[src/rtl/instr_queue_if.sv]
`default_nettype none
// +----------------------------------------------------------------------------+
// | instr_queue_if                                                             |
// | Loader push port and dual dispatch request/response signals for the queue. |
// | Revision: 1.0                                                              |
// +----------------------------------------------------------------------------+
interface instr_queue_if #(
  parameter int DEPTH = 8
);
  localparam int ADDR_W = $clog2(DEPTH);

  logic              wr_en;
  logic [31:0]       wr_instr;
  logic              full;
  logic              empty;
  logic [ADDR_W:0]   count;
  logic              flush;
  logic              rd_en0;
  logic [31:0]       instr_out0;
  logic              result_ready0;
  logic              rd_en1;
  logic [31:0]       instr_out1;
  logic              result_ready1;

  // Loader and dispatch units side
  modport master (
    output wr_en, wr_instr, flush, rd_en0, rd_en1,
    input  full, empty, count, instr_out0, result_ready0, instr_out1, result_ready1
  );

  // Queue side
  modport slave (
    input  wr_en, wr_instr, flush, rd_en0, rd_en1,
    output full, empty, count, instr_out0, result_ready0, instr_out1, result_ready1
  );
endinterface
`default_nettype wire

[src/rtl/instr_queue_dual_port.sv]
`default_nettype none
// +----------------------------------------------------------------------------+
// | instr_queue_dual_port                                                      |
// | Circular instruction FIFO answering two dispatch units; port 0 gets the    |
// | older entry. Optional macro IQ_NOP_ON_EMPTY_EN answers starved requests    |
// | with a NOP instead of holding them pending.                                |
// | Revision: 1.0                                                              |
// +----------------------------------------------------------------------------+
module instr_queue_dual_port #(
  parameter int DEPTH = 8
) (
  input  logic         clk,
  input  logic         reset,
  instr_queue_if.slave bus
);
  localparam int ADDR_W = $clog2(DEPTH);
  localparam int CNT_W  = ADDR_W + 1;
  localparam logic [31:0]      C_NOP_INSTR = 32'h0000_0013;
  localparam logic [CNT_W-1:0] C_DEPTH     = CNT_W'(DEPTH);

  logic [31:0]       r_mem [DEPTH];
  logic [ADDR_W-1:0] r_head;
  logic [ADDR_W-1:0] r_tail;
  logic [CNT_W-1:0]  r_count;
  logic              r_pend0;
  logic              r_pend1;
  logic              r_rr0;
  logic              r_rr1;
  logic [31:0]       r_out0;
  logic [31:0]       r_out1;

  logic              w_full;
  logic              w_req0;
  logic              w_req1;
  logic              w_serve0;
  logic              w_serve1;
  logic              w_push;
  logic              w_nop0;
  logic              w_nop1;
  logic              w_pend0_next;
  logic              w_pend1_next;
  logic [CNT_W-1:0]  w_need1;
  logic [ADDR_W-1:0] w_head_p1;
  logic [ADDR_W-1:0] w_rd_idx1;
  logic [ADDR_W-1:0] w_head_next;
  logic [CNT_W-1:0]  w_count_next;

  assign w_full = (r_count == C_DEPTH);

  // Service decisions use the registered count, so a same-edge push is never popped
  assign w_req0   = bus.rd_en0 | r_pend0;
  assign w_req1   = bus.rd_en1 | r_pend1;
  assign w_serve0 = w_req0 && (r_count != '0);
  assign w_need1  = w_serve0 ? CNT_W'(2) : CNT_W'(1);
  assign w_serve1 = w_req1 && (r_count >= w_need1);
  assign w_push   = bus.wr_en && !w_full && !bus.flush;

  assign w_head_p1    = r_head + ADDR_W'(1);
  assign w_rd_idx1    = w_serve0 ? w_head_p1 : r_head;
  assign w_head_next  = r_head + ADDR_W'(w_serve0) + ADDR_W'(w_serve1);
  assign w_count_next = r_count + CNT_W'(w_push) - CNT_W'(w_serve0) - CNT_W'(w_serve1);

`ifdef IQ_NOP_ON_EMPTY_EN
  assign w_nop0       = w_req0 && !w_serve0;
  assign w_nop1       = w_req1 && !w_serve1;
  assign w_pend0_next = 1'b0;
  assign w_pend1_next = 1'b0;
`else
  assign w_nop0       = 1'b0;
  assign w_nop1       = 1'b0;
  assign w_pend0_next = w_req0 && !w_serve0;
  assign w_pend1_next = w_req1 && !w_serve1;
`endif

  always_ff @(posedge clk or posedge reset) begin
    if (reset) begin
      r_head  <= '0;
      r_tail  <= '0;
      r_count <= '0;
      r_pend0 <= 1'b0;
      r_pend1 <= 1'b0;
      r_rr0   <= 1'b0;
      r_rr1   <= 1'b0;
      r_out0  <= '0;
      r_out1  <= '0;
    end else if (bus.flush) begin
      // Branch recovery drops everything except the last delivered instructions
      r_head  <= '0;
      r_tail  <= '0;
      r_count <= '0;
      r_pend0 <= 1'b0;
      r_pend1 <= 1'b0;
      r_rr0   <= 1'b0;
      r_rr1   <= 1'b0;
    end else begin
      if (w_push) begin
        r_tail <= r_tail + ADDR_W'(1);
      end
      r_head  <= w_head_next;
      r_count <= w_count_next;
      r_pend0 <= w_pend0_next;
      r_pend1 <= w_pend1_next;
      r_rr0   <= w_serve0 | w_nop0;
      r_rr1   <= w_serve1 | w_nop1;
      if (w_serve0) begin
        r_out0 <= r_mem[r_head];
      end else if (w_nop0) begin
        r_out0 <= C_NOP_INSTR;
      end
      if (w_serve1) begin
        r_out1 <= r_mem[w_rd_idx1];
      end else if (w_nop1) begin
        r_out1 <= C_NOP_INSTR;
      end
    end
  end

  // Storage is never reset; occupancy is tracked solely by the pointers and count
  always_ff @(posedge clk) begin
    if (w_push && !reset) begin
      r_mem[r_tail] <= bus.wr_instr;
    end
  end

  assign bus.full          = w_full;
  assign bus.empty         = (r_count == '0);
  assign bus.count         = r_count;
  assign bus.instr_out0    = r_out0;
  assign bus.result_ready0 = r_rr0;
  assign bus.instr_out1    = r_out1;
  assign bus.result_ready1 = r_rr1;
endmodule
`default_nettype wire
[src/flat_wrapper.sv]
// flat-port wrapper written by rule: the top's interface ports become plain ports
module instr_queue_dual_port_flat 
#(
  parameter int DEPTH = 8
)
  (clk, reset, bus_wr_en, bus_wr_instr, bus_flush, bus_rd_en0, bus_rd_en1, bus_full, bus_empty, bus_count, bus_instr_out0, bus_result_ready0, bus_instr_out1, bus_result_ready1);
  instr_queue_if #(.DEPTH(DEPTH)) bus_i ();
  input  logic clk;
  input  logic reset;
  input wire logic [$bits(bus_i.wr_en)-1:0] bus_wr_en;
  input wire logic [$bits(bus_i.wr_instr)-1:0] bus_wr_instr;
  input wire logic [$bits(bus_i.flush)-1:0] bus_flush;
  input wire logic [$bits(bus_i.rd_en0)-1:0] bus_rd_en0;
  input wire logic [$bits(bus_i.rd_en1)-1:0] bus_rd_en1;
  output wire logic [$bits(bus_i.full)-1:0] bus_full;
  output wire logic [$bits(bus_i.empty)-1:0] bus_empty;
  output wire logic [$bits(bus_i.count)-1:0] bus_count;
  output wire logic [$bits(bus_i.instr_out0)-1:0] bus_instr_out0;
  output wire logic [$bits(bus_i.result_ready0)-1:0] bus_result_ready0;
  output wire logic [$bits(bus_i.instr_out1)-1:0] bus_instr_out1;
  output wire logic [$bits(bus_i.result_ready1)-1:0] bus_result_ready1;
  assign bus_i.wr_en = bus_wr_en;
  assign bus_i.wr_instr = bus_wr_instr;
  assign bus_i.flush = bus_flush;
  assign bus_i.rd_en0 = bus_rd_en0;
  assign bus_i.rd_en1 = bus_rd_en1;
  assign bus_full = bus_i.full;
  assign bus_empty = bus_i.empty;
  assign bus_count = bus_i.count;
  assign bus_instr_out0 = bus_i.instr_out0;
  assign bus_result_ready0 = bus_i.result_ready0;
  assign bus_instr_out1 = bus_i.instr_out1;
  assign bus_result_ready1 = bus_i.result_ready1;
  instr_queue_dual_port #(.DEPTH(DEPTH)) u_core (.clk(clk), .reset(reset), .bus(bus_i));
endmodule
[config.mk]
export PLATFORM = asap7
export DESIGN_NAME = instr_queue_dual_port_flat
export DESIGN_NICKNAME = d
export VERILOG_FILES = /design/src/rtl/instr_queue_if.sv /design/src/rtl/instr_queue_dual_port.sv /design/src/flat_wrapper.sv
export SDC_FILE = /design/constraint.sdc
export NUM_CORES = 1
export LEC_CHECK = 0
export ABC_CLOCK_PERIOD_IN_PS = 485
export BUFFER_PORTS_ARGS = -buffer_cell BUFx2_ASAP7_75t_R
export CORE_MARGIN = 2
export CORE_UTILIZATION = 40
export CORNER = TC
export CTS_CLUSTER_SIZE = 16
export DETAILED_ROUTE_END_ITERATION = 10
export HOLD_SLACK_MARGIN = 6.0
export SETUP_SLACK_MARGIN = 50.0
export SYNTH_ARGS = -nofsm -noshare
export SYNTH_HDL_FRONTEND = slang
export SYNTH_SLANG_ARGS = --single-unit
[constraint.sdc]
# times in ps, capacitances in fF
create_clock -name clk -period 485 [get_ports clk]
set_input_delay 97 -clock clk [delete_from_list [all_inputs] [get_ports clk]]
set_output_delay 97 -clock clk [all_outputs]
set_load 5 [all_outputs]
[asap7_excerpts/config.mk]
# Some lines of asap7/config.mk
# A value set with ?= is a default, which the design's own settings replace.
export DONT_USE_CELLS          = *x1p*_ASAP7* *xp*_ASAP7*
export DONT_USE_CELLS          += SDF* ICG*
export IO_PLACER_H             ?= M4
export IO_PLACER_V             ?= M5
export PLACE_DENSITY ?= 0.60
export MIN_ROUTING_LAYER       ?= M2
export MIN_CLK_ROUTING_LAYER   ?= M4
export MAX_ROUTING_LAYER       ?= M7
[asap7_excerpts/tech.lef]
# Some lines of asap7/lef/asap7_tech_1x_201209.lef
LAYER M1
  TYPE ROUTING ;
  DIRECTION VERTICAL ;
  PITCH 0.036 ;
  WIDTH 0.018 ;
END M1
LAYER M2
  TYPE ROUTING ;
  DIRECTION HORIZONTAL ;
  WIDTH 0.018 ;
  PITCH 0.045 0.036 ;
END M2
LAYER M3
  TYPE ROUTING ;
  DIRECTION VERTICAL ;
  PITCH 0.036 ;
  WIDTH 0.018 ;
END M3
LAYER M4
  TYPE ROUTING ;
  DIRECTION HORIZONTAL ;
  PITCH 0.048 ;
  WIDTH 0.024 ;
END M4
LAYER M5
  TYPE ROUTING ;
  DIRECTION VERTICAL ;
  PITCH 0.048 ;
  WIDTH 0.024 ;
END M5
LAYER M6
  TYPE ROUTING ;
  DIRECTION HORIZONTAL ;
  PITCH 0.064 ;
  WIDTH 0.032 ;
END M6
LAYER M7
  TYPE ROUTING ;
  DIRECTION VERTICAL ;
  PITCH 0.064 ;
  WIDTH 0.032 ;
  TYPE ROUTING ;
  DIRECTION VERTICAL ;
END M7
# Some lines of asap7/lef/asap7sc7p5t_28_R_1x_220121a.lef
SITE asap7sc7p5t
  CLASS CORE ;
  SIZE 0.054 BY 0.270 ;
END asap7sc7p5t
[asap7_excerpts/setRC.tcl]
# Some lines of asap7/setRC.tcl
# Resistance in kohm and capacitance in fF, per um of wire. Final timing uses extracted values instead.
set_layer_rc -layer M2 -resistance 4.62311E-02 -capacitance 1.84542E-01
set_layer_rc -layer M3 -resistance 3.63251E-02 -capacitance 1.53955E-01
set_layer_rc -layer M4 -resistance 2.03083E-02 -capacitance 1.89434E-01
set_layer_rc -layer M5 -resistance 1.93005E-02 -capacitance 1.71593E-01
set_layer_rc -layer M6 -resistance 1.18619E-02 -capacitance 1.76146E-01
set_layer_rc -layer M7 -resistance 1.25311E-02 -capacitance 1.47030E-01
set_wire_rc -signal -resistance 3.23151E-02 -capacitance 1.73323E-01
set_wire_rc -clock -resistance 5.13971E-02 -capacitance 1.44549E-01
[asap7_excerpts/cells.lib]
/* Parts of the Liberty data used for synthesis and timing (excerpt, values as in the source).
   Cells: for some kinds of gate, the type with the most total area after synthesis (run 1). Some
   cells of the worst setup path after synthesis (run 1) are included. Some of that path's arcs have
   their delay table, with only the index points near the path's slews and loads. Of an arc's
   conditions, only those that set its delay on the path are kept. The other tables are samples, cut
   to their first index points. Units and nominal conditions, the same in each file, are given once.
   Other cells, attributes and tables are omitted. */
/* asap7/lib/NLDM/asap7sc7p5t_AO_RVT_TT_nldm_211120.lib.gz */
library (asap7sc7p5t_AO_RVT_TT_nldm_211120) {
  delay_model : table_lookup;
  capacitive_load_unit (1,ff);
  leakage_power_unit : "1pW";
  time_unit : "1ps";
  voltage_unit : "1V";
  input_threshold_pct_fall : 50;
  input_threshold_pct_rise : 50;
  nom_temperature : 25;
  nom_voltage : 0.7;
  output_threshold_pct_fall : 50;
  output_threshold_pct_rise : 50;
  slew_lower_threshold_pct_fall : 10;
  slew_lower_threshold_pct_rise : 10;
  slew_upper_threshold_pct_fall : 90;
  slew_upper_threshold_pct_rise : 90;
  operating_conditions (PVT_0P7V_25C) {
    process : 1;
    temperature : 25;
    voltage : 0.7;
  }
  lu_table_template (delay_template_7x7_x1) {
    variable_1 : input_net_transition;
    variable_2 : total_output_net_capacitance;
  }
  cell (AO21x1_ASAP7_75t_R) {
    area : 0.08748;
    leakage_power () {
      value : 121.333;
    }
    pin (Y) {
      direction : output;
      function : "(A1 * A2) + (B)";
      timing () {
        related_pin : "B";
        timing_sense : positive_unate;
        timing_type : combinational;
        when : "(!A1 * A2)";
        cell_fall (delay_template_7x7_x1) {
          index_1 ("5, 10, 20, 40");
          index_2 ("0.72, 1.44, 2.88");
          values ( \
            "20.81, 23.8612, 29.1279", \
            "22.0584, 25.1099, 30.3734", \
            "24.6174, 27.6486, 32.9208", \
            "28.9417, 32.0751, 37.433" \
          );
        }
      }
    }
    pin (A1) {
      direction : input;
      capacitance : 0.556025;
    }
    pin (A2) {
      direction : input;
      capacitance : 0.57002;
    }
    pin (B) {
      direction : input;
      capacitance : 0.570737;
    }
  }
}
/* asap7/lib/NLDM/asap7sc7p5t_INVBUF_RVT_TT_nldm_220122.lib.gz */
library (asap7sc7p5t_INVBUF_RVT_TT_nldm_211120) {
  lu_table_template (delay_template_7x7_x1) {
    variable_1 : input_net_transition;
    variable_2 : total_output_net_capacitance;
  }
  cell (BUFx2_ASAP7_75t_R) {
    area : 0.0729;
    leakage_power () {
      value : 136.426;
    }
    pin (Y) {
      direction : output;
      function : "A";
      timing () {
        related_pin : "A";
        timing_sense : positive_unate;
        timing_type : combinational;
        cell_rise (delay_template_7x7_x1) {
          index_1 ("10, 20, 40");
          index_2 ("5.76, 11.52");
          values ( \
            "28.3809, 39.8884", \
            "31.5351, 43.0399", \
            "37.1229, 48.6769" \
          );
        }
      }
    }
    pin (A) {
      direction : input;
      capacitance : 0.534279;
    }
  }
  cell (INVx1_ASAP7_75t_R) {
    area : 0.04374;
    pin (Y) {
      direction : output;
      function : "!A";
      timing () {
        related_pin : "A";
        timing_sense : negative_unate;
        timing_type : combinational;
        cell_rise (delay_template_7x7_x1) {
          index_1 ("5, 10");
          index_2 ("23.04, 46.08");
          values ( \
            "95.0852, 185.841", \
            "96.774, 187.526" \
          );
        }
      }
    }
    pin (A) {
      direction : input;
      capacitance : 0.619928;
    }
  }
}
/* asap7/lib/NLDM/asap7sc7p5t_OA_RVT_TT_nldm_211120.lib.gz */
library (asap7sc7p5t_OA_RVT_TT_nldm_211120) {
  cell (OA21x2_ASAP7_75t_R) {
    area : 0.10206;
    leakage_power () {
      value : 177.822;
    }
    pin (Y) {
      direction : output;
      function : "(A1 * B) + (A2 * B)";
    }
    pin (A1) {
      direction : input;
      capacitance : 0.554684;
    }
    pin (A2) {
      direction : input;
      capacitance : 0.584891;
    }
    pin (B) {
      direction : input;
      capacitance : 0.572654;
    }
  }
}
/* asap7/lib/NLDM/asap7sc7p5t_SEQ_RVT_TT_nldm_220123.lib */
library (asap7sc7p5t_SEQ_RVT_TT_nldm_220123) {
  power_lut_template (passive_power_template_7x1) {
    variable_1 : input_transition_time;
  }
  cell (DFFHQNx1_ASAP7_75t_R) {
    area : 0.2916;
    leakage_power () {
      value : 229.737;
    }
    pin (QN) {
      direction : output;
      function : "IQN";
    }
    pin (CLK) {
      direction : input;
      capacitance : 0.474736;
      internal_power () {
        when : "(!D * !QN)";
        fall_power (passive_power_template_7x1) {
          index_1 ("5, 10");
          values ( \
            "0.573837, 0.570405" \
          );
        }
      }
    }
    pin (D) {
      direction : input;
      capacitance : 0.558822;
    }
    ff (IQN,IQNN) {
      clocked_on : "CLK";
      next_state : "!D";
    }
  }
}
/* asap7/lib/NLDM/asap7sc7p5t_SIMPLE_RVT_TT_nldm_211120.lib.gz */
library (asap7sc7p5t_SIMPLE_RVT_TT_nldm_211120) {
  lu_table_template (delay_template_7x7_x1) {
    variable_1 : input_net_transition;
    variable_2 : total_output_net_capacitance;
  }
  cell (AND5x1_ASAP7_75t_R) {
    area : 0.11664;
    pin (Y) {
      direction : output;
      function : "(A * B * C * D * E)";
      timing () {
        related_pin : "D";
        timing_sense : positive_unate;
        timing_type : combinational;
        cell_rise (delay_template_7x7_x1) {
          index_1 ("160, 320");
          index_2 ("5.76, 11.52");
          values ( \
            "78.4799, 102.29", \
            "88.631, 112.76" \
          );
        }
      }
    }
    pin (A) {
      direction : input;
      capacitance : 0.515454;
    }
    pin (B) {
      direction : input;
      capacitance : 0.467662;
    }
    pin (C) {
      direction : input;
      capacitance : 0.466734;
    }
    pin (D) {
      direction : input;
      capacitance : 0.468173;
    }
    pin (E) {
      direction : input;
      capacitance : 0.505024;
    }
  }
  cell (NAND2x1_ASAP7_75t_R) {
    area : 0.08748;
    leakage_power () {
      value : 91.2355;
    }
    pin (Y) {
      direction : output;
      function : "(!A) + (!B)";
    }
    pin (A) {
      direction : input;
      capacitance : 0.990183;
    }
    pin (B) {
      direction : input;
      capacitance : 0.990331;
    }
  }
  cell (NOR2x1_ASAP7_75t_R) {
    area : 0.08748;
    pin (Y) {
      direction : output;
      function : "(!A * !B)";
      timing () {
        related_pin : "B";
        timing_sense : negative_unate;
        timing_type : combinational;
        cell_fall (delay_template_7x7_x1) {
          index_1 ("40, 80");
          index_2 ("0.72, 1.44");
          values ( \
            "15.2783, 19.5744", \
            "20.1884, 25.9605" \
          );
        }
      }
    }
    pin (A) {
      direction : input;
      capacitance : 1.00136;
    }
    pin (B) {
      direction : input;
      capacitance : 1.01718;
    }
  }
}
Cells and area after synthesis (run 1), for the excerpt's cell types
- cells by type (cell type ; number ; total area (um^2)):
    DFFHQNx1 ; 256 ; 74.650
    NAND2x1 ; 279 ; 24.407
    OA21x2 ; 222 ; 22.657
    AO21x1 ; 253 ; 22.132
    BUFx2 ; 228 ; 16.621
    NOR2x1 ; 143 ; 12.510
    INVx1 ; 195 ; 8.529
    AND5x1 ; 3 ; 0.350
    types not in the excerpt (31) ; 870 ; 123.026
    all cells ; 2449 ; 304.882

Slew, load and delay along the worst setup path after synthesis (run 1)
No wires, ideal clock.
- path kind: input to register
- input arrival: 97.0 ps
- arc by arc (cell type ; timing arc ; edge in and out ; input transition (ps) ; fanout ; output load (fF) ; arc delay (ps) ; output arrival (ps)):
    INVx1 ; A -> Y ; fall -> rise ; 0.0 ; 81 ; 59.11 ; 235.5 ; 332.5
    AND5x1 ; D -> Y ; rise -> rise ; 515.9 ; 1 ; 0.53 ; 78.8 ; 411.3
    BUFx2 ; A -> Y ; rise -> rise ; 22.3 ; 10 ; 7.27 ; 35.2 ; 446.5
    BUFx2 ; A -> Y ; rise -> rise ; 35.5 ; 10 ; 10.17 ; 44.7 ; 491.2
    NOR2x1 ; B -> Y ; rise -> fall ; 48.2 ; 1 ; 0.57 ; 15.3 ; 506.5
    AO21x1 ; B -> Y ; fall -> fall ; 17.6 ; 1 ; 0.56 ; 23.3 ; 529.9
- data arrival time: 529.9 ps
- required time: 479.2 ps
- path slack: -50.7 ps

==> flow_summary.toml, run 1 <==
[worst_setup_path]
end_kind = "flip-flop"
crit_path_start_kind = "flip-flop"
worstPathArrival_ps = 547
worstPathMaxFanout = 70
r2r-start = "u_core.bus.count[2]"
endpoint = "u_core.bus.instr_out1[19]"
rr_worst_depth = 11
crit_type = "flip-flop to flip-flop"
reg2reg_slack_ps = 25
r2r_end = "u_core.bus.instr_out1[19]"
cp-startpoint = "u_core.bus.count[2]"
critPathRequiredTime_ps = 573

[sta]
period_minus_slack_ps = 460
final.setup.tns_ps = 0
setup_viol = 0
fmax_mhz = 2170
skew_ps = 9.35
fin_hold_ws_ps = 19.7
relSlewSlack_pct = 27.2
finalMaxSlewViolations = 0
worst_slew_pin_slew_ps = 233
period_share_pct = 94.8
rsz0062_at_grt = "yes"
hold_violations = 0

[finish]
area_growth_pct = 6.52
layout.nets = 2546
layout_commonest_cell = "NAND2x1"
layout-drive-gt1-share_pct = 32.2
antenna_cells = 0
final_cell_mix = "NAND2x1, DFFHQNx1, AO21x1, OA21x2, INVx1"
fin_util_pct = 43.2

[floorplan]
rows = 101
initial_core_util_pct = 40.6
die_area_sq_um = 999
io_pins = 110
coreArea_sq_um = 751
die_h_um = 31.6
die_width_um = 31.6

[yosys]
avgSynthCellArea_sq_um = 0.124
syn-cell-area_sq_um = 305
synthTopCellsByArea = "DFFHQNx1, DFFASRHQNx1, NAND2x1"
synthesis.instances = 2449
synth_top_flop_cell = "DFFHQNx1"
synth_cell_types = 39
synth_seq_cells = 334
ys_warn_count = 1
post-synth-top-area-cell = "DFFHQNx1"
synth.top_cell.area_share_pct = 24.5
async_flop_share_pct = 23.4
ys_seq_area_share_pct = 34.2

[global_routing]
grt_pass1_wl_mm = 12.9
grt_overflow = 0
grt_start_max_net_pins = 136
grt_pass1_vias = 21300
grtUsageTotal_pct = 10.2

[cts]
clkSinkCount = 334
cts.path.max_buffers = 3
clock_latency_ps = 96
numCtsBuffers = 24
path_clk_slew_ps = 15
h-tree-depth = 1
root_buffer = "BUFx8"
cts_tree = "done"

[place]
portBuffers = 109
post-dp-hpwl_mm = 5.26
gp_congestion = 0.570

[power]
leakage_uw = 0.280
ir_drop_uv = 6620
p_per_area_nw_per_um2 = 14900

[detailed_routing]
drc = 0
first_pass_iters = 5
ant_nets = 0
via_per_inst = 8.85
drt_iter0_drc = 573
wire_per_inst_um = 3.25
vias = 24600
routed_wl_mm = 9.02

[job]
max_cap_viol_count = 0

[worst_hold_path]
hold_class = "input port to flip-flop"
worstHoldPathCells = 2

[status]
outcome = "completed"
[worst min path at each step]
stage                              start                        end  slack, ps
4_1_cts                        bus_flush             u_core.r_pend1         12
2_1_floorplan  u_core.bus.instr_out1[31]  u_core.bus.instr_out1[31]         63
6_report                       bus_flush             u_core.r_pend1         20
5_1_grt                        bus_flush             u_core.r_pend1         17
3_3_place_gp         u_core.r_mem[1][30]        u_core.r_mem[1][30]         66
3_5_place_dp              u_core.r_pend1             u_core.r_pend1         65
[layout make-up]
cell class | count | area (sq um)
Multi-Input combinational cell | 1667 | 173
Fill cell | 3812 | 426
Timing Repair Buffer | 203 | 18.6
Tie cell | 78 | 3.41
Clock buffer | 44 | 8.97
Inverter | 197 | 8.82
Sequential cell | 334 | 104
Tap cell | 253 | 7.38
[where the power goes]
part	switching [uW]	internal (uW)	total, uW
Clock	306	368	674
Sequential	247	1220	1470
Combinational	1420	1280	2700
Total	1970	2870	4840
[timing repair]
item,in CTS,in global routing
setup buffers,8,14
setup endpoints to repair,26,31
hold buffers,0,0
pin swaps,3,7
gates cloned,1,4
gates resized for setup,5,7
[registers in the layout (all words and copies together), names as in the netlist]
register                  cells
u_core.r_pend1                1
u_core.r_pend0                1
u_core.bus.instr_out1        32
u_core.r_head                 3
u_core.bus.result_ready0      1
u_core.bus.instr_out0        32
u_core.r_tail                 3
u_core.bus.result_ready1      1
u_core.r_mem                256
u_core.bus.count              4
[cells by family after synthesis]
group	count (synthesis)	share of synthesized area, %
buffers and inverters	449	9.13
other	1	0.0143
XOR/XNOR	7	0.368
AO/OA/AOI/OAI	901	33.9
flip-flops	334	34.2
AND/OR/NAND/NOR	754	22.2
adder cells (fa/ha/maj)	3	0.201
[stage by stage]
step | power [uW] | worst slack (ps) | cells | cell area [sq um]
6_report | 4840 | 25.1 | 2776 | 325
5_1_grt | 4990 | 10.7 | 2776 | 325
4_1_cts | 4770 | 48.9 | 2758 | 322
3_5_place_dp | 4080 | 20.2 | 2705 | 312
3_3_place_gp | 4060 | 20.3 | 2705 | 312
2_1_floorplan | 3720 | 4.20 | 2526 | 309
[metal layers]
layer | vias up | track usage (%) | wire length, um
M3 | 1945 | 21.2 | 4360
M2 | 13700 | 23.9 | 3260
M4 | 177 | 2.79 | 1160
M6 | 0 | 0 | 0
M5 | 0 | 1.69 | 239
M1 | 8722 | - | -
M7 | - | 0 | 0
[cell usage after synthesis, types with 47 or more instances]
master and count:
AND4x1 54, OA21x2 222, DFFASRHQNx1 78, DFFHQNx1 256, OR3x1 85, NOR2x1 143, OR4x1 47, AOI211x1 48
AND2x2 85, AO32x1 65, NAND2x1 279, AO21x1 253, INVx1 195, OA211x2 159, AO221x1 48, BUFx2 228
[critical path: stages (launching register included)]
cell and delay [ps]:
DFFASRHQNx1 62, BUFx3 25, AND3x4 28, NAND2x2 12, INVx4 9, AO21x2 22, BUFx6f 21, BUFx24 25
NOR2x1 70, AO32x1 49, OR4x1 38, OA211x2 36
Power figures use the tool's default switching activity.
==> run 2: changes to the inputs <==
SETUP_SLACK_MARGIN = not set   (was 50.0)
==> run 2 against run 1 <==
Against the previous run:
- flip-flop and latch count unchanged
- count of clock-buffer cells in the layout did not move
- via count about the same
- largest cell class unchanged
- power down 1.6%
- critical path depth is 2 lower
- cell count shrank 0.86%
- routed wire length is 1.3% lower
- maximum frequency fell by 2.5%
- largest power group unchanged
- sequential power about the same
- critical endpoint is now u_core.bus.instr_out1[2]
- combinational power shrank 3%
==> flow_summary.toml, run 2 (synthesis results as in run 1) <==
[floorplan]
initial_core_util_pct = 40.6
die_area_sq_um = 999
die_h_um = 31.6
die_width_um = 31.6
rows = 101
io_pins = 110
coreArea_sq_um = 751

[global_routing]
grt_overflow = 0
grtUsageTotal_pct = 10.2
grt_pass1_vias = 21100
grt_start_max_net_pins = 108
grt_pass1_wl_mm = 12.9

[finish]
area_growth_pct = 5.45
layout-drive-gt1-share_pct = 31.5
fin_cells = 2752
final_cell_mix = "NAND2x1, DFFHQNx1, AO21x1, OA21x2, INVx1"
antenna_cells = 0
largest_reg_flops = 256
regMostFlops = "u_core.r_mem"
layout_commonest_cell = "NAND2x1"
layout.nets = 2522

[sta]
final.setup.tns_ps = 0
rsz0062_at_grt = "no"
fmax_mhz = 2120
worst_slew_pin_slew_ps = 229
finalMaxSlewViolations = 0
hold_violations = 0
setup_viol = 0
fin_hold_ws_ps = 21.5
skew_ps = 12.3
period_minus_slack_ps = 472
relSlewSlack_pct = 28.6
period_share_pct = 97.3

[status]
outcome = "completed"

[detailed_routing]
m4_length_mm = 1.04
drc = 0
ant_nets = 0
route.m3.wl_mm = 4.25
wire_per_inst_um = 3.24
drt_iter0_drc = 801
vias = 24600
first_pass_iters = 5
via_per_inst = 8.92
routedLengthm2_mm = 3.39
routed_wl_mm = 8.91

[worst_setup_path]
r2r-start = "u_core.bus.count[1]"
cp-startpoint = "u_core.bus.count[1]"
crit_type = "flip-flop to flip-flop"
reg2reg_slack_ps = 13
r2r_end = "u_core.bus.instr_out1[2]"
crit_path_start_kind = "flip-flop"
worstPathMaxFanout = 107
endpoint = "u_core.bus.instr_out1[2]"
worstPathArrival_ps = 536
rr_worst_depth = 9
critPathRequiredTime_ps = 549
end_kind = "flip-flop"

[cts]
path_clk_slew_ps = 14
cts.path.max_buffers = 3
cts_hold_buffers = 0
clock_latency_ps = 98
numCtsBuffers = 24
cts-resized-gates = 0
cts_tree = "done"
h-tree-depth = 1
root_buffer = "BUFx8"
clkSinkCount = 334
cts_setup_buffers = 0

[place]
gp_congestion = 0.560
dp_cells = 2708
post-dp-hpwl_mm = 5.25
portBuffers = 109

[worst_hold_path]
hold_class = "input port to flip-flop"

[power]
ir_drop_uv = 6690
leakage_uw = 0.275
p_per_area_nw_per_um2 = 14800

[job]
max_cap_viol_count = 0
==> run 2: per-layer routing <==
| metal | share of wire [%] | GRT usage, % |
|---|---|---|
| M7 | 0 | 0 |
| M6 | 0 | 0 |
| M5 | 2.6 | 1.77 |
| M4 | 12 | 2.37 |
| M3 | 48 | 20.6 |
| M2 | 38 | 24.8 |
==> run 2: metrics by stage <==
stage,instance area (sq um),power (uW),util (%),setup WS [ps]
after detailed placement,312,4080,41.6,23.2
final,322,4770,42.8,13.2
after global placement,312,4060,41.6,26.5
after floorplan,308,3720,-,0.430
after CTS,321,4750,42.8,37.4
after global routing,322,4910,42.8,10.2
==> run 2: critical path, stage by stage (launching register included) <==
cell	delay, ps
DFFASRHQNx1	79
AND3x4	43
NAND2x2	18
INVx4	10
AO21x2	32
BUFx10	41
AND2x4	71
AO221x1	38
AO21x1	23
AOI221x1	15
==> run 2: how the worst min path moves through the flow <==
stage | start | end | slack [ps] | cells past startpoint
5_1_grt | bus_flush | u_core.r_pend1 | 16 | 2
3_3_place_gp | u_core.r_mem[1][14] | u_core.r_mem[1][14] | 66 | 2
4_1_cts | bus_flush | u_core.r_pend1 | 13 | 2
2_1_floorplan | u_core.bus.instr_out1[31] | u_core.bus.instr_out1[31] | 63 | 1
3_5_place_dp | u_core.r_mem[1][30] | u_core.r_mem[1][30] | 65 | 2
6_report | bus_flush | u_core.r_pend1 | 22 | 2
==> run 2: where the power goes <==
| group | leakage (uW) | total, uW | switching, uW | internal, uW |
|---|---|---|---|---|
| logic | 0.192 | 2610 | 1400 | 1220 |
| clock network | 0.0133 | 675 | 306 | 369 |
| registers | 0.0700 | 1480 | 256 | 1220 |
| total | 0.275 | 4770 | 1960 | 2810 |
==> run 2: cell type report <==
class | count | area, sq um
Fill cell | 3706 | 430
Multi-Input combinational cell | 1665 | 173
Tie cell | 78 | 3.41
Timing Repair Buffer | 181 | 15.8
Inverter | 197 | 8.82
Clock buffer | 44 | 8.97
Sequential cell | 334 | 104
Tap cell | 253 | 7.38
==> run 3: changes to the inputs <==
ABC_CLOCK_PERIOD_IN_PS = 595   (was 485)
PLACE_DENSITY = 0.55   (was not set)
clock period = 595 ps   (was 485 ps; I/O delays follow)
==> run 3 against run 2 <==
Against the previous run:
- cell area down 0.82%
- largest cell class unchanged
- flip-flop and latch count unchanged
- register-to-register slack improved by 56 ps
- cell count decreased by 0.91%
==> flow_summary.toml, run 3 (synthesis results as in run 1) <==
[finish]
fin_util_pct = 42.5
antenna_cells = 0
layout.nets = 2499
fillers = 3748
layout-drive-gt1-share_pct = 30.8
regMostFlops = "u_core.r_mem"
fin_cells = 2727
final_cell_mix = "NAND2x1, DFFHQNx1, AO21x1, OA21x2, INVx1"
area_growth_pct = 4.59
layout_commonest_cell = "NAND2x1"
regArea_sq_um = 104
largest_reg_flops = 256
multiInputGateArea_sq_um = 173

[floorplan]
coreArea_sq_um = 751
die_area_sq_um = 999
die_width_um = 31.6
die_h_um = 31.6
io_pins = 110
initial_core_util_pct = 40.6
rows = 101

[place]
portBuffers = 109
gp_congestion = 0.558
post-dp-hpwl_mm = 5.03
dp_cells = 2685

[sta]
fmax_mhz = 1830
period_share_pct = 91.7
rsz0062_at_grt = "no"
hold_violations = 0
fin_hold_ws_ps = 35.5
finalMaxSlewViolations = 0
skew_ps = 9.73
final.setup.tns_ps = 0
worst_slew_pin_slew_ps = 247
relSlewSlack_pct = 22.9
period_minus_slack_ps = 546
setup_viol = 0

[detailed_routing]
drc = 0
first_pass_iters = 4
m4_length_um = 925
vias = 24400
ant_nets = 0
routedLengthm2_mm = 3.37
routed_wl_mm = 9.04
wire_per_inst_um = 3.31
route.m3.wl_mm = 4.52
drt_iter0_drc = 739
via_per_inst = 8.93

[power]
clockPowerShare_pct = 14.2
leakage_uw = 0.270
comb_power_share_pct = 54.7
p_switching_uw = 1580
p_per_area_nw_per_um2 = 12100
p_seq_share_pct = 31.2
internal-power_uw = 2270
ir_drop_uv = 4100
sw_frac_of_total_pct = 41.1

[cts]
cts_tree = "done"
clock_latency_ps = 97
cts-resized-gates = 0
h-tree-depth = 1
clkSinkCount = 334
numCtsBuffers = 24
root_buffer = "BUFx8"
path_clk_slew_ps = 15
cts.path.max_buffers = 3
cts_setup_buffers = 0
cts_hold_buffers = 0

[job]
max_cap_viol_count = 0

[global_routing]
grt_start_max_net_pins = 139
grt_pass1_wl_mm = 13.0
grtUsageTotal_pct = 10.4
grt_overflow = 0
grt_pass1_vias = 20800

[worst_setup_path]
critPathRequiredTime_ps = 476
crit_path_start_kind = "flip-flop"
crit_type = "flip-flop to output pin"
end_kind = "output pin"
worstPathMaxFanout = 54
worstPathArrival_ps = 427

[worst_hold_path]
hold_class = "input port to asynchronous set/reset pin"

[status]
outcome = "completed"
[run 3: changes by cell type in the layout (fill, tap and decap cells not counted), moves of 2 or more]
cell    before  now
BUFx6f      18   16
BUFx10       4    2
BUFx3       50   31
BUFx2      128  125
[run 3: final cells by class]
cell class	count	area share, %
Tap cell	253	2.31
Timing Repair Buffer	158	4.20
Multi-Input combinational cell	1665	54.2
Clock buffer	42	2.78
Sequential cell	334	32.7
Inverter	197	2.77
Tie cell	78	1.07
[run 3: power by group through the flow]
stage / clock [uW] / combinational (uW) / sequential (uW)
after floorplan: 0 / 1850 / 1180
after global placement: 0 / 2080 / 1220
after detailed placement: 0 / 2090 / 1220
after CTS: 554 / 2100 / 1200
after global routing: 572 / 2190 / 1210
final: 547 / 2110 / 1200
[run 3: per-stage QoR]
| step | total power [uW] | cell area, sq um | worst slack (ps) |
|---|---|---|---|
| 6_report | 3860 | 319 | 49.4 |
| 3_5_place_dp | 3310 | 310 | 82.4 |
| 5_1_grt | 3980 | 319 | 38.2 |
| 4_1_cts | 3850 | 319 | 38.1 |
| 2_1_floorplan | 3030 | 308 | 37.3 |
| 3_3_place_gp | 3290 | 310 | 89.9 |
[run 3: worst max-delay path, cell delays in order (launching register included)]
cell,delay [ps]
DFFASRHQNx1,76
AND3x2,45
NAND2x2,39
INVx4,16
BUFx3,89
BUFx2,57
[run 3: worst paths after layout]
kind	from	to	slack, ps	depth (start not counted)
setup reg to reg	u_core.bus.count[1]	u_core.bus.instr_out1[31]	69	10
max in group asynchronous	reset	u_core.bus.instr_out0[14]	449	3
setup / recovery	u_core.bus.count[1]	bus_empty	49	5
hold / removal	reset	u_core.r_pend1	35	2
min in group clk	bus_flush	u_core.r_pend1	41	2
hold reg to reg	u_core.r_mem[1][10]	u_core.r_mem[1][10]	66	2
[run 3: layer usage]
| layer | global-route usage, % | part of all wire (%) | vias up |
|---|---|---|---|
| M1 | - | - | 8625 |
| M6 | 0 | 0 | 0 |
| M4 | 1.92 | 10 | 173 |
| M3 | 22.1 | 50 | 1802 |
| M7 | 0 | 0 | - |
| M5 | 1.66 | 2.5 | 0 |
| M2 | 24.3 | 37 | 13800 |
